`config.mk`:
```
export PLATFORM = ihp-sg13g2
export DESIGN_NAME = mem_access_arbiter
export DESIGN_NICKNAME = d
export VERILOG_FILES = /design/src/rtl/mem_access_arbiter.sv
export SDC_FILE = /design/constraint.sdc
export NUM_CORES = 1
export LEC_CHECK = 0
export ABC_CLOCK_PERIOD_IN_PS = 850
export BUFFER_PORTS_ARGS = -buffer_cell sg13g2_buf_1
export CAP_MARGIN = 20
export CORE_AREA = 18 18 81 84
export CTS_CLUSTER_DIAMETER = 50
export DETAILED_ROUTE_END_ITERATION = 8
export DIE_AREA = 0 0 99 102
export GPL_TIMING_DRIVEN = 0
export PLACE_DENSITY = 0.55
export RECOVER_POWER = 25
export SLEW_MARGIN = 20
export SYNTH_ARGS = -nofsm -noshare
export SYNTH_HDL_FRONTEND = slang
export SYNTH_SLANG_ARGS = --single-unit
```
`constraint.sdc`:
```
create_clock -name CLK -period 0.85 [get_ports CLK]
set_input_delay 0.17 -clock CLK [delete_from_list [all_inputs] [get_ports CLK]]
set_output_delay 0.17 -clock CLK [all_outputs]
set_load 0.005 [all_outputs]
```
`src/rtl/mem_access_arbiter.sv`:
```
// Arbitrates the shared MAR/MDR/memory port between instruction fetch and the load/store unit,
// sequencing MAR load, memory enable, MFC wait and MDR capture, with timeout abort.
module mem_access_arbiter #(
  parameter int TIMEOUT      = 15,
  parameter int STARVE_LIMIT = 3
) (
  input  logic CLK,
  input  logic RESET,
  input  logic fetchReq,
  output logic fetchGnt,
  output logic fetchDone,
  input  logic dataReq,
  input  logic dataWr,
  output logic dataGnt,
  output logic dataDone,
  output logic MARselData,
  output logic MARinEn,
  output logic memEn,
  output logic memOp,
  input  logic MFC,
  output logic MDRreadEn,
  output logic busErr
);

  localparam int TW = $clog2(TIMEOUT + 1);
  localparam int SW = $clog2(STARVE_LIMIT + 1);

  typedef enum logic [1:0] {IDLE, ADDR, ACCESS, COMPLETE} state_t;

  state_t         state, nextState;
  logic           ownerData, wrReg, errReg;
  logic [TW-1:0]  timer;
  logic [SW-1:0]  streak;
  logic           anyReq, grantData, timeoutHit;

  assign anyReq     = fetchReq | dataReq;
  // Data wins ties unless fetch has already lost STARVE_LIMIT times in a row.
  assign grantData  = dataReq & (~fetchReq | (streak != SW'(STARVE_LIMIT)));
  assign timeoutHit = (timer == TW'(TIMEOUT - 1));

  always_ff @(posedge CLK) begin
    if (!RESET) begin
      state     <= IDLE;
      ownerData <= 1'b0;
      wrReg     <= 1'b0;
      errReg    <= 1'b0;
      timer     <= '0;
      streak    <= '0;
    end else begin
      state <= nextState;
      case (state)
        IDLE: begin
          if (anyReq) begin
            ownerData <= grantData;
            wrReg     <= grantData & dataWr;
            errReg    <= 1'b0;
            if (grantData && fetchReq)
              streak <= (streak == SW'(STARVE_LIMIT)) ? streak : streak + SW'(1);
            else
              streak <= '0;
          end
        end
        ADDR: timer <= '0;
        ACCESS: begin
          if (!MFC) begin
            if (timeoutHit) errReg <= 1'b1;
            else            timer  <= timer + TW'(1);
          end
        end
        default: ;
      endcase
    end
  end

  always_comb begin
    nextState = state;
    case (state)
      IDLE:     if (anyReq) nextState = ADDR;
      ADDR:     nextState = ACCESS;
      ACCESS:   if (MFC || timeoutHit) nextState = COMPLETE;
      COMPLETE: nextState = IDLE;
      default:  nextState = IDLE;
    endcase
  end

  always_comb begin
    fetchGnt   = 1'b0;
    dataGnt    = 1'b0;
    fetchDone  = 1'b0;
    dataDone   = 1'b0;
    MARselData = 1'b0;
    MARinEn    = 1'b0;
    memEn      = 1'b0;
    memOp      = 1'b0;
    MDRreadEn  = 1'b0;
    busErr     = 1'b0;
    case (state)
      ADDR: begin
        fetchGnt   = ~ownerData;
        dataGnt    = ownerData;
        MARselData = ownerData;
        MARinEn    = 1'b1;
      end
      ACCESS: begin
        fetchGnt   = ~ownerData;
        dataGnt    = ownerData;
        MARselData = ownerData;
        memEn      = 1'b1;
        memOp      = wrReg;
      end
      COMPLETE: begin
        fetchGnt   = ~ownerData;
        dataGnt    = ownerData;
        MARselData = ownerData;
        fetchDone  = ~ownerData;
        dataDone   = ownerData;
        MDRreadEn  = ~wrReg & ~errReg;
        busErr     = errReg;
      end
      default: ;
    endcase
  end

endmodule

```
After elaboration in Yosys (flattened, before gate mapping)
Index checks and enable logic that the tools add are counted.
- memory bits (writable): 0
- memories: 0
- logic and storage cells: 61
- latch bits: 0
- ROM bits: 0
- register bits: 11
- input bits: 6
- output and inout port bits: 10
- equal/unequal tests: 12
- shift-type cells: 0
- add/subtract/negate cells: 2
- order comparisons: 0
- bitwise operators: 9
- reductions and logical operators: 11
- multiplexer cells: 21
- divide/modulo/power cells: 0
- multiply operators: 0
- operators by type and width (kind ; count):
    != test 2 bit, second input constant ; 7
    2-to-1 mux 1 bit ; 12
    2-to-1 mux 2 bit ; 4
    2-to-1 mux 4 bit ; 2
    case mux 2 bit (4 select lines) ; 1
    case mux 4 bit (2 select lines) ; 1
    equality test 2 bit, second input constant ; 3
    AND reduction 3 bit ; 2
    adder 4 x 1 -> 4 bit, second input constant ; 1
    equality test 4 bit, second input constant ; 1
    inverter 1 bit ; 4
    AND reduction 2 bit ; 2
    AND reduction 4 bit ; 1
    nonzero test 2 bit ; 2
    AND 1 bit ; 3
    OR reduction 3 bit ; 1
    adder 2 x 1 -> 2 bit, second input constant ; 1
    equality test 2 x 1 -> 1 bit, second input constant ; 1
    logical NOT 2 bit ; 1
    OR 1 bit ; 2
    case mux 1 bit (2 select lines) ; 1
    logical AND 1 bit ; 1
    logical OR 1 bit ; 1

Longest topological paths before layout
Gate-level depths: netlist (run 1).
- word-level depth: 6
- mapped depth: 5

Least setup slack after synthesis (run 1)
No wires, ideal clock.
- path kind: register to register
- start: register state[0]
- end: register wrReg
- buffers on the path: 1
- setup slack: 114 ps
- data arrival time: 614 ps
- setup time: 122 ps
- cell stages (with the launch flop): 6
- path through: dfrbpq_1 > buf_16 > nor2_2 > and3_1 > a22oi_1 > nor2_1
- longest elaborated chain between the ends: 2
- RTL lines (item ; RTL line ; RTL):
    start: declaration ; 30 ; state_t state, nextState;
    start signal: assignment ; 50 ; state <= nextState;
    logical NOT 2 bit ; 51 ; case (state)
    AND reduction 2 bit (no line) ; - ;
    end signal: assignment ; 55 ; wrReg <= grantData & dataWr;
    end: declaration ; 31 ; logic ownerData, wrReg, errReg;
No other way between the ends.
A chain may end at the register's enable or synchronous reset.

Worst setup path after layout (run 1)
- start: register state[0]
- end: register errReg
- longest elaborated chain between the ends: 3
- RTL lines (item ; RTL line ; RTL):
    equality test 2 bit / logical NOT 2 bit (equally long branches) ; 51 ;
    != test 2 bit (no line) / nonzero test 2 bit (equally long branches) ; - ;
    AND reduction 4 bit (no line) ; - ;
    end signal: assignment ; 46 ; errReg <= 1'b0;
    end signal: assignment ; 56 ; errReg <= 1'b0;
    end signal: assignment ; 66 ; if (timeoutHit) errReg <= 1'b1;
    end: declaration ; 31 ;
Several ways; a longest one is shown, not always the timed one.

==> results of run 1 <==
[logic make-up after synthesis]
kind of cell / Yosys count / synth area share
mux: 1 / 0.0142
simple gates: 49 / 0.359
compound gates: 14 / 0.105
buf+inv: 9 / 0.0950
other cells: 1 / 0.00567
flops: 11 / 0.421
[path summary, 6_finish.rpt]
kind / slack [ns] / endpoint
worst max register to register: -0.10 / errReg
worst min register to register: 0.35 / errReg
worst min-delay path: 0.19 / wrReg
worst max-delay path: -0.10 / errReg
[registers in the layout, summed over array words and instances (netlist names)]
name	cells
errReg	1
ownerData	1
state	2
streak	2
timer	4
wrReg	1
[worst register-to-register path, stage delays in order (launching register included)]
cell	delay, ns
dfrbpq_2	0.25
buf_8	0.10
nor2_2	0.04
buf_2	0.08
o21ai_1	0.10
buf_1	0.13
nand2_1	0.06
a21oi_1	0.07
[area by class of cell]
cell class | instances | area share
buffer | 3 | 0.0395
multi-input combinational | 64 | 0.363
sequential | 11 | 0.285
clock buffer | 3 | 0.0141
tie | 11 | 0.0414
timing repair buffer | 47 | 0.243
inverter | 4 | 0.0113
clock inverter | 1 | 0.00282
[power groups by stage]
stage / clock network [mW] / logic [mW] / registers [mW]
6_report: 0.193 / 0.290 / 0.748
4_1_cts: 0.202 / 0.293 / 0.738
3_5_place_dp: 0 / 0.182 / 0.752
5_1_grt: 0.225 / 0.313 / 0.748
2_1_floorplan: 0 / 0.125 / 0.748
3_3_place_gp: 0 / 0.173 / 0.751
[cell usage in the layout, fill, tap and decap left out, drive strengths merged]
cell and n:
buf 53, tiehi 11, nor2 11, dfrbpq 11, nor2b 8, and2 7
a21oi 7, inv 5, a22oi 4, nor3 4, nand2 4, o21ai 3
nand3 3, nand4 3, nand3b 3, nor4 3, and3 2, mux2 1
or4 1
[metal layers]
layer,share of wire,GRT usage,vias to the layer above
Metal5,0,0,-
Metal4,0.039,0,0
Metal3,0.40,0.0595,16
Metal2,0.56,0.116,348
Metal1,-,-,409
[repair_timing]
| action | in CTS | in global routing |
|---|---|---|
| resized for setup | 37 | 18 |
| endpoints found under the setup margin | 21 | 21 |
| setup buffers | 18 | 12 |
| pin swaps | 18 | 8 |
==> impl_results.md, run 1 <==
- Clock transition at path regs: 0.06 ns
- Max-fanout violation count: 0
- Area grow syn2layout: 50.6%
- Hold buffers post-CTS: 0
- Critical path data required time: 0.89 ns
- Worst path depth: 7
- Final wirelength: 3000 µm
- Top delay family on crit path: buffers and inverters
- Max Cap Viol: 0
- Worst-margin pin slew: 0.228 ns
- Reg2Reg Launch Point: state[0]
- Worst skew pair latency: 0.17 ns
- Top post-synthesis cells by count: dfrbpq_1 (11), nor2_1 (10), a21oi_1 (7), and2_1 (7), nor2b_1 (7)
- Crit. End Element: flop
- Final Util: 0.481
- Area leader, netlist: dfrbpq_1
- Num rows: 17
- Placed Area: 1490 µm²
- Ant diodes: 0
- Crit path launch: state[0]
- Worst path cell trace: buf_8 > nor2_2 > buf_2 > o21ai_1 > buf_1 > nand2_1 > a21oi_1
- Skew final: 0.0101 ns
- Synth unique cells: 25
- Cells after DPL: 114
- Status: finished with violations
- 1st-pass router iterations: 4
- Max Fclk: 1050 MHz
- Metal2 WL: 1680 µm
- Critical Path Max Stage Delay: 0.25 ns
- Die H: 102 µm
- Tot GR Track Use: 0.0424
- Int Pwr: 0.971 mW
- # H-tree levels: 1
- DRT iter0 DRCs: 63
- Sequential share of power: 0.608
- PortBufs: 15
- Clock sinks: 11
- #FFs+latches synth: 11
- Final ANT Viol Nets: 0
- Crit path max-delay cell type: dfrbpq_2
- Metal3 wire len: 1200 µm
- Syn avg cell area: 15.0 µm²
- Final non-filler cell total: 144
- Root buf cell: buf_2
- Share of cells above drive strength 1: 0.326
- Switch share: 0.211
- Most common cell in the netlist: dfrbpq_1
- Total power: 1.23 mW
- Fin crit period: 0.951 ns
- Via count: 773
- Violated checks: setup timing
- Worst hold path class: input port to flop
- Final cycle utilization of the critical path: 1.12
- Area share of the leading cell type in the synthesized netlist: 0.421
- First-pass GRT wire length: 4550 µm
- Main area contributors after synthesis: dfrbpq_1 (42%), nor2_1 (5.7%), a21oi_1 (5.0%), and2_1 (5.0%), nor2b_1 (5.0%)
- Hold Path Origin: dataWr
- Number of global-route vias before repair: 731
- Placement Setup Slack: -0.433 ns
- Post-synth top flop: dfrbpq_1
- Sw power: 0.260 mW
- Lkg Pwr: 140 nW
- DR DRC count: 0
- Largest net degree at the start of global routing: 9
- Pins Over Slew Limit: 0
- RSZ-0062 raised after global routing: true
- Rel. slew slack: 0.909
- Number of hold violations in the final report: 0
- Worst vdd ir: 3.50 mV
- Post-Syn Area: 1280 µm²
- Post-Synthesis Cells: 85
- Finished Cell Area: 1930 µm²
- Tap Count: 0
- Vias/cell: 5.37
- GPL Wtd Cong: 0.496
- Final WS setup: -0.101 ns
- Core area: 4010 µm²
- CTS tree: built
- Worst setup SP type: flop
- CTS Buffer Depth: 2
- WL Metal4: 117 µm
- Worst Reg-to-Reg Cells: 7
- Combinational power share: 0.236
- Multi-input gate area: 699 µm²
- Yosys Warn Count: 1
- Die W: 99 µm
- Avg WL per Cell: 20.9 µm
- Final hold slack: 0.189 ns
- Clk pwr share: 0.156
- Filler cell count in the final layout: 247
- Setup_tns: -0.933 ns
- Sequential share of the synthesized area: 0.421
- Initial Utilization: 0.319
- CP Max Fanout: 5
- Power per cell area: 639 nW/µm²
- # IOs: 16
- Final HPWL DP: 1930 µm
- CP Class: flop to flop
- Grt ovf: 0
- Layout Nets: 151
- Hold Path Depth: 3
- Worst Path Arrival: 0.99 ns
- FF+latch area: 550 µm²
- TritonCTS buffer count: 3
- Die ar.: 10100 µm²
- Worst path bufs/invs: 3
- Initial antenna violation count: 0
- Finish-stage setup viols: 15
Power figures use the tool's default switching activity.
==> inputs of run 2 (changes only) <==
--- a/config.mk
+++ b/config.mk
@@ -20,2 +20,3 @@
 export SYNTH_HDL_FRONTEND = slang
 export SYNTH_SLANG_ARGS = --single-unit
+export TNS_END_PERCENT = 50
==> constraint.sdc (replaced) <==
create_clock -name CLK -period 0.85 [get_ports CLK]
set_input_delay 0.17 -clock CLK [delete_from_list [all_inputs] [get_ports CLK]]
set_output_delay 0.17 -clock CLK [all_outputs]
set_load 0.1 [all_outputs]
==> run 2 against run 1 <==
Compared with the run above:
- the run still ends with setup timing unresolved
- combinational power rose by 47%
- register-to-register slack barely moved
- design area is 3.9% higher
- via count shrank 1.7%
- count of clock-buffer cells in the layout did not move
- first-iteration DRC count rose by 25%
- clock skew shrank 0.0043 ns
- non-clock buffer count decreased by 6
- worst hold slack worse by 0.014 ns
- sequential power hardly changed
- flip-flop and latch count did not move
- cell count shrank 4.2%
- critical path type is now flop to output port
- largest power group unchanged
==> impl_results.md, run 2 (synthesis gave the netlist of run 1 again) <==
- Tot GR Track Use: 0.0433 (+0.000834)
- TritonCTS buffer count: 3 (unchanged)
- RSZ-0062 raised after global routing: true
- Worst Path Arrival: 0.85 ns (-0.14 ns)
- Initial antenna violation count: 0 (unchanged)
- Cells after DPL: 114 (unchanged)
- Finish-stage setup viols: 16 (+1)
- Max-fanout violation count: 0 (unchanged)
- Die H: 102 µm (unchanged)
- Final wirelength: 2910 µm (-3.0%)
- Finished Cell Area: 2000 µm² (+3.9%)
- CP Max Fanout: 5 (unchanged)
- Worst skew pair latency: 0.18 ns (about the same)
- CTS tree: built
- Num rows: 17 (unchanged)
- PortBufs: 15 (unchanged)
- Most frequent cells in the layout: buf_1 (20), buf_2 (12), buf_8 (11), tiehi (11)
- Multi-input gate area: 653 µm² (-6.5%)
- # H-tree levels: 1 (unchanged)
- Largest register FFs: 4 (unchanged)
- Clock sinks: 11 (unchanged)
- Filler cell count in the final layout: 241 (-2.4%)
- Ant diodes: 0 (unchanged)
- Metal2 GRT Util: 0.120 (+0.00423)
- Largest net degree at the start of global routing: 9 (unchanged)
- Die W: 99 µm (unchanged)
- Violated checks: setup timing
- Final non-filler cell total: 138 (-4.2%)
- GPL Wtd Cong: 0.470 (-5.3%)
- Number of hold violations in the final report: 0 (unchanged)
- Max Fclk: 977 MHz (-7.1%)
- Area grow syn2layout: 56.5%
- Worst-margin pin slew: 0.258 ns (+0.0301 ns)
- Critical path data required time: 0.68 ns (-0.21 ns)
- 1st-pass router iterations: 4 (unchanged)
- Final WS setup: -0.174 ns (-0.0723 ns)
- Placement Setup Slack: -0.604 ns (-0.170 ns)
- Metal4 GRT Util: 0.00282 (+0.00282)
- First-pass GRT wire length: 4780 µm (+5.1%)
- GR peak layer: Metal2
- Final ANT Viol Nets: 0 (unchanged)
- Pins Over Slew Limit: 0 (unchanged)
- Largest Register: timer
- Skew final: 0.00576 ns (-0.00435 ns)
- Root buf cell: buf_2
- CP Class: flop to output port
- Avg WL per Cell: 21.1 µm (+1.2%)
- Tap Count: 0 (unchanged)
- Grt ovf: 0 (unchanged)
- Status: finished with violations
- Hold buffers post-CTS: 0 (unchanged)
- Clock transition at path regs: 0.08 ns (+0.02 ns)
- Fin crit period: 1.02 ns (+0.0723 ns)
- Lkg Pwr: 141 nW (+0.72%)
- Crit. End Element: output port
- # IOs: 16 (unchanged)
- FF+latch area: 546 µm² (-0.66%)
- Core area: 4010 µm² (unchanged)
- DR DRC count: 0 (unchanged)
- Largest regs: timer (4), state (2), streak (2)
- Die ar.: 10100 µm² (unchanged)
- Worst vdd ir: 4.57 mV (+30%)
- Rel. slew slack: 0.897 (-0.0120)
- GRT Metal3 Usage: 0.0569 (-0.00260)
- Max Cap Viol: 0 (unchanged)
- Layout Nets: 145 (-4.0%)
- Via count: 760 (-1.7%)
- Share of cells above drive strength 1: 0.312 (-0.0148)
- Final HPWL DP: 2030 µm (+4.9%)
- CTS Buffer Depth: 2 (unchanged)
- Initial Utilization: 0.319 (unchanged)
- Vias/cell: 5.51 (+2.6%)
- DRT iter0 DRCs: 79 (+25%)
- Leading cell type in the layout, fill and taps excluded: buf_1
- Power per cell area: 686 nW/µm² (+7.4%)
- Placed Area: 1550 µm² (+4.1%)
- Worst hold path class: input port to flop
- Final cycle utilization of the critical path: 1.20 (+0.0851)
- Worst setup SP type: flop
- Number of global-route vias before repair: 769 (+5.2%)
## run 2: worst paths after layout
check           start   endpoint  slack [ns]  cells after the start
max          state[0]  MDRreadEn       -0.17                      4
min reg2reg     wrReg      wrReg        0.34                      2
min             RESET     errReg        0.18                      3
max reg2reg  state[0]     errReg       -0.11                      7
## run 2: final cells by class
class | count | share of cell area
buffer | 3 | 0.0390
clock buffer | 3 | 0.0136
clock inverter | 1 | 0.00272
inverter | 4 | 0.0109
multi-input combinational | 64 | 0.326
sequential | 11 | 0.273
tie | 11 | 0.0399
timing repair buffer | 41 | 0.295
## run 2: power breakdown
group	switching [mW]	internal, mW
Combinational	0.219	0.207
Sequential	0.0227	0.726
Clock	0.124	0.0745
Total	0.365	1.01
## run 2: per-stage QoR
step / hold WS (ns) / total power, mW / setup TNS [ns] / util
floorplan: 0.252 / 0.996 / -1.85 / -
global placement: 0.312 / 1.05 / -1.67 / 0.380
detailed placement: 0.325 / 1.06 / -6.67 / 0.387
CTS: 0.174 / 1.36 / -2.10 / 0.493
global route: 0.177 / 1.43 / -3.01 / 0.499
finish: 0.175 / 1.37 / -1.88 / 0.499
## run 2: repair_timing
item / CTS / global route
pin swaps: 12 / 3
resized for setup: 51 / 7
setup buffers: 18 / 5
setup endpoints to repair: 21 / 20
## run 2: routing by layer
layer	vias up	part of all wire	wire, µm
Metal2	327	0.58	1700
Metal5	-	0	0
Metal1	401	-	-
Metal4	0	0.052	152
Metal3	32	0.36	1060
## run 2: worst max-delay path, cell delays in order (launching register included)
cell	delay (ns)
dfrbpq_2	0.26
buf_16	0.10
nand2_2	0.07
nor3_2	0.11
buf_8	0.14
==> inputs of run 3 (changes only) <==
ABC_AREA = 1   (was not set)
PLACE_DENSITY = 0.53   (was 0.55)
==> run 3 against run 2 <==
Compared with the run above:
- the run still ends with setup timing unresolved
- clock power fell by 4%
- highest routed layer unchanged
- wire length fell by 18%
- non-clock buffer count fell by 15
- first-iteration DRC count fell by 65%
==> impl_results.md, run 3 <==
- CTS tree: built
- Final HPWL DP: 1750 µm (-14%)
- Die H: 102 µm (unchanged)
- Number of global-route vias before repair: 646 (-16%)
- Yosys Warn Count: 1 (unchanged)
- Rel. slew slack: 0.954 (+0.0573)
- Initial Utilization: 0.296 (-0.0231)
- Crit. End Element: output port
- Max Cap Viol: 0 (unchanged)
- CP Max Fanout: 4 (-1)
- Post-Synthesis Cells: 89 (+4.7%)
- Status: finished with violations
- Core area: 4010 µm² (unchanged)
- Share of cells above drive strength 1: 0.412 (+0.101)
- Final wirelength: 2400 µm (-18%)
- Final WS setup: -0.111 ns (+0.0629 ns)
- Reg2reg end: timer[3]
- Worst Path Arrival: 0.79 ns (-0.06 ns)
- Area grow syn2layout: 55.4%
- CTS Buffer Depth: 2 (unchanged)
- TritonCTS buffer count: 3 (unchanged)
- Max-fanout violation count: 0 (unchanged)
- Cells after DPL: 114 (unchanged)
- Root buf cell: buf_2
- Sequential share of the synthesized area: 0.454 (+0.0328)
- Synth unique cells: 18 (-28%)
- First-pass GRT wire length: 3840 µm (-20%)
- Vias/cell: 4.80 (-13%)
- DRT iter0 DRCs: 28 (-65%)
- Worst setup SP type: flop
- Critical path data required time: 0.68 ns (about the same)
- Final Util: 0.460 (-0.0394)
- Worst-margin pin slew: 0.114 ns (-0.144 ns)
- Top post-synthesis cells by count: inv_1 (16), dfrbpq_1 (11), nand2_1 (11)
- Largest Register: timer
- Metal3 wire len: 1090 µm (+2.8%)
- Clock transition at path regs: 0.07 ns (about the same)
- Syn avg cell area: 13.3 µm² (-11%)
- Filler cell count in the final layout: 248 (+2.9%)
- RSZ-0062 raised after global routing: true
- GPL Wtd Cong: 0.449 (-4.4%)
- Finished Cell Area: 1840 µm² (-7.9%)
- Most common cell in the netlist: inv_1
- Area leader, netlist: dfrbpq_1
- Final cycle utilization of the critical path: 1.13 (-0.0740)
- Pins Over Slew Limit: 0 (unchanged)
- Largest register FFs: 4 (unchanged)
- Die ar.: 10100 µm² (unchanged)
- Hold Path Origin: dataWr
- Die W: 99 µm (unchanged)
- Reg2Reg Launch Point: state[0]
- WL Metal4: 3 µm (-98%)
- Fin crit period: 0.961 ns (-0.0629 ns)
- Area share of the leading cell type in the synthesized netlist: 0.454 (+0.0328)
- Largest regs: timer (4), state (2), streak (2)
- Post-synth top flop: dfrbpq_1
- Placed Area: 1430 µm² (-8.0%)
- PortBufs: 15 (unchanged)
- Layout Nets: 138 (-4.8%)
- Main area contributors after synthesis: dfrbpq_1 (45%), inv_1 (7.3%), nand2_1 (6.7%), a21oi_1 (6.1%), nor2_1 (6.1%)
- CP Class: flop to output port
- #FFs+latches synth: 11 (unchanged)
- Grt ovf: 0 (unchanged)
- Multi-input gate area: 588 µm² (-10%)
- Initial antenna violation count: 0 (unchanged)
- 1st-pass router iterations: 4 (unchanged)
- Total power: 1.32 mW (-3.6%)
- Final ANT Viol Nets: 0 (unchanged)
- Max Fclk: 1040 MHz (+6.5%)
- Worst Reg-to-Reg Cells: 7 (unchanged)
- Avg WL per Cell: 18.3 µm (-13%)
- R2R Setup Slk: -0.02 ns (+0.09 ns)
- Via count: 629 (-17%)
- Ant diodes: 0 (unchanged)
- Lkg Pwr: 149 nW (+5.9%)
- Clock sinks: 11 (unchanged)
- Leading cell type in the layout, fill and taps excluded: buf_1
- Finish-stage setup viols: 12 (-4)
- Metal2 WL: 1310 µm (-23%)
- Crit path launch: state[1]
- Most frequent cells in the layout: buf_1 (16), inv_1 (11), nor2_2 (11), buf_8 (11), tiehi (11)
- Final non-filler cell total: 131 (-5.1%)
- Skew final: 0.00116 ns (-0.00460 ns)
- # IOs: 16 (unchanged)
- Tot GR Track Use: 0.0355 (-0.00782)
- Worst hold path class: input port to flop
- Number of hold violations in the final report: 0 (unchanged)
- # H-tree levels: 1 (unchanged)
- FF+latch area: 546 µm² (unchanged)
- DR DRC count: 0 (unchanged)
- Violated checks: setup timing
- Num rows: 17 (unchanged)
- Tap Count: 0 (unchanged)
- Worst vdd ir: 6.07 mV (+33%)
- Largest net degree at the start of global routing: 7 (-2)
- Worst skew pair latency: 0.17 ns (about the same)
- Crit path to: MARinEn
- Power per cell area: 718 nW/µm² (+4.7%)
- Post-Syn Area: 1190 µm² (-7.2%)
==> run 3: cell types whose count changed in the layout (fill, tap and decap cells not counted), sizes merged, moves of 2 or more <==
cell / previous run / this run
a21oi: 7 / 11
a22oi: 4 / 0
and2: 7 / 0
and3: 2 / 0
buf: 47 / 32
inv: 5 / 19
nand2: 4 / 16
nand3: 3 / 5
nand3b: 3 / 0
nand4: 3 / 0
nor2: 11 / 14
nor2b: 8 / 3
nor4: 3 / 1
==> run 3: cells by family (layout without fill, tap and decap cells) <==
kind of cell | after synthesis | after routing | share of synthesized area
compound gates | 15 | 15 | 0.128
xor+xnor | 1 | 1 | 0.0122
buf+inv | 19 | 51 | 0.0948
flops | 11 | 11 | 0.454
other cells | 1 | 11 | 0.00612
simple gates | 42 | 42 | 0.304
==> run 3: per-stage QoR <==
stage               hold WS (ns)  worst slack (ns)  setup TNS, ns
global route               0.179            -0.170          -1.79
global placement           0.276            -0.200         -0.854
finish                     0.179            -0.111         -0.709
floorplan                  0.257            -0.237         -0.878
detailed placement         0.286            -0.201         -0.913
CTS                        0.173            -0.131         -0.850
==> run 3: what timing repair did <==
action | in CTS | in global routing
pin swaps | 5 | 10
setup buffers | 2 | 11
resized for setup | 39 | 10
endpoints found under the setup margin | 15 | 19
hold buffers | 0 | 0
==> run 3: where the power goes <==
group / switching [mW] / internal [mW]
logic: 0.220 / 0.151
registers: 0.0225 / 0.739
clock network: 0.117 / 0.0743
total: 0.359 / 0.965
==> run 3: per-layer routing <==
| layer | global-route usage | up-vias | part of all wire |
|---|---|---|---|
| Metal5 | 0 | - | 0 |
| Metal4 | 0 | 0 | 0.0012 |
| Metal3 | 0.0580 | 4 | 0.45 |
| Metal2 | 0.0865 | 262 | 0.54 |
| Metal1 | - | 363 | - |
==> run 3: final cells by class <==
class,count,share of cell area
buffer,1,0.0128
clock buffer,3,0.0148
clock inverter,1,0.00295
inverter,18,0.0709
multi-input combinational,58,0.319
sequential,11,0.296
tie,11,0.0433
timing repair buffer,28,0.240
==> run 3: critical path, cell delays in order (launching register included) <==
cell	delay (ns)
dfrbpq_2	0.22
buf_1	0.08
buf_1	0.07
nor2_2	0.11
buf_8	0.14
==> run 3: how the worst min path moves through the flow <==
stage	end	depth (start not counted)
floorplan	timer[0]	2
global placement	streak[1]	2
detailed placement	streak[1]	2
CTS	wrReg	3
global route	wrReg	3
finish	wrReg	3
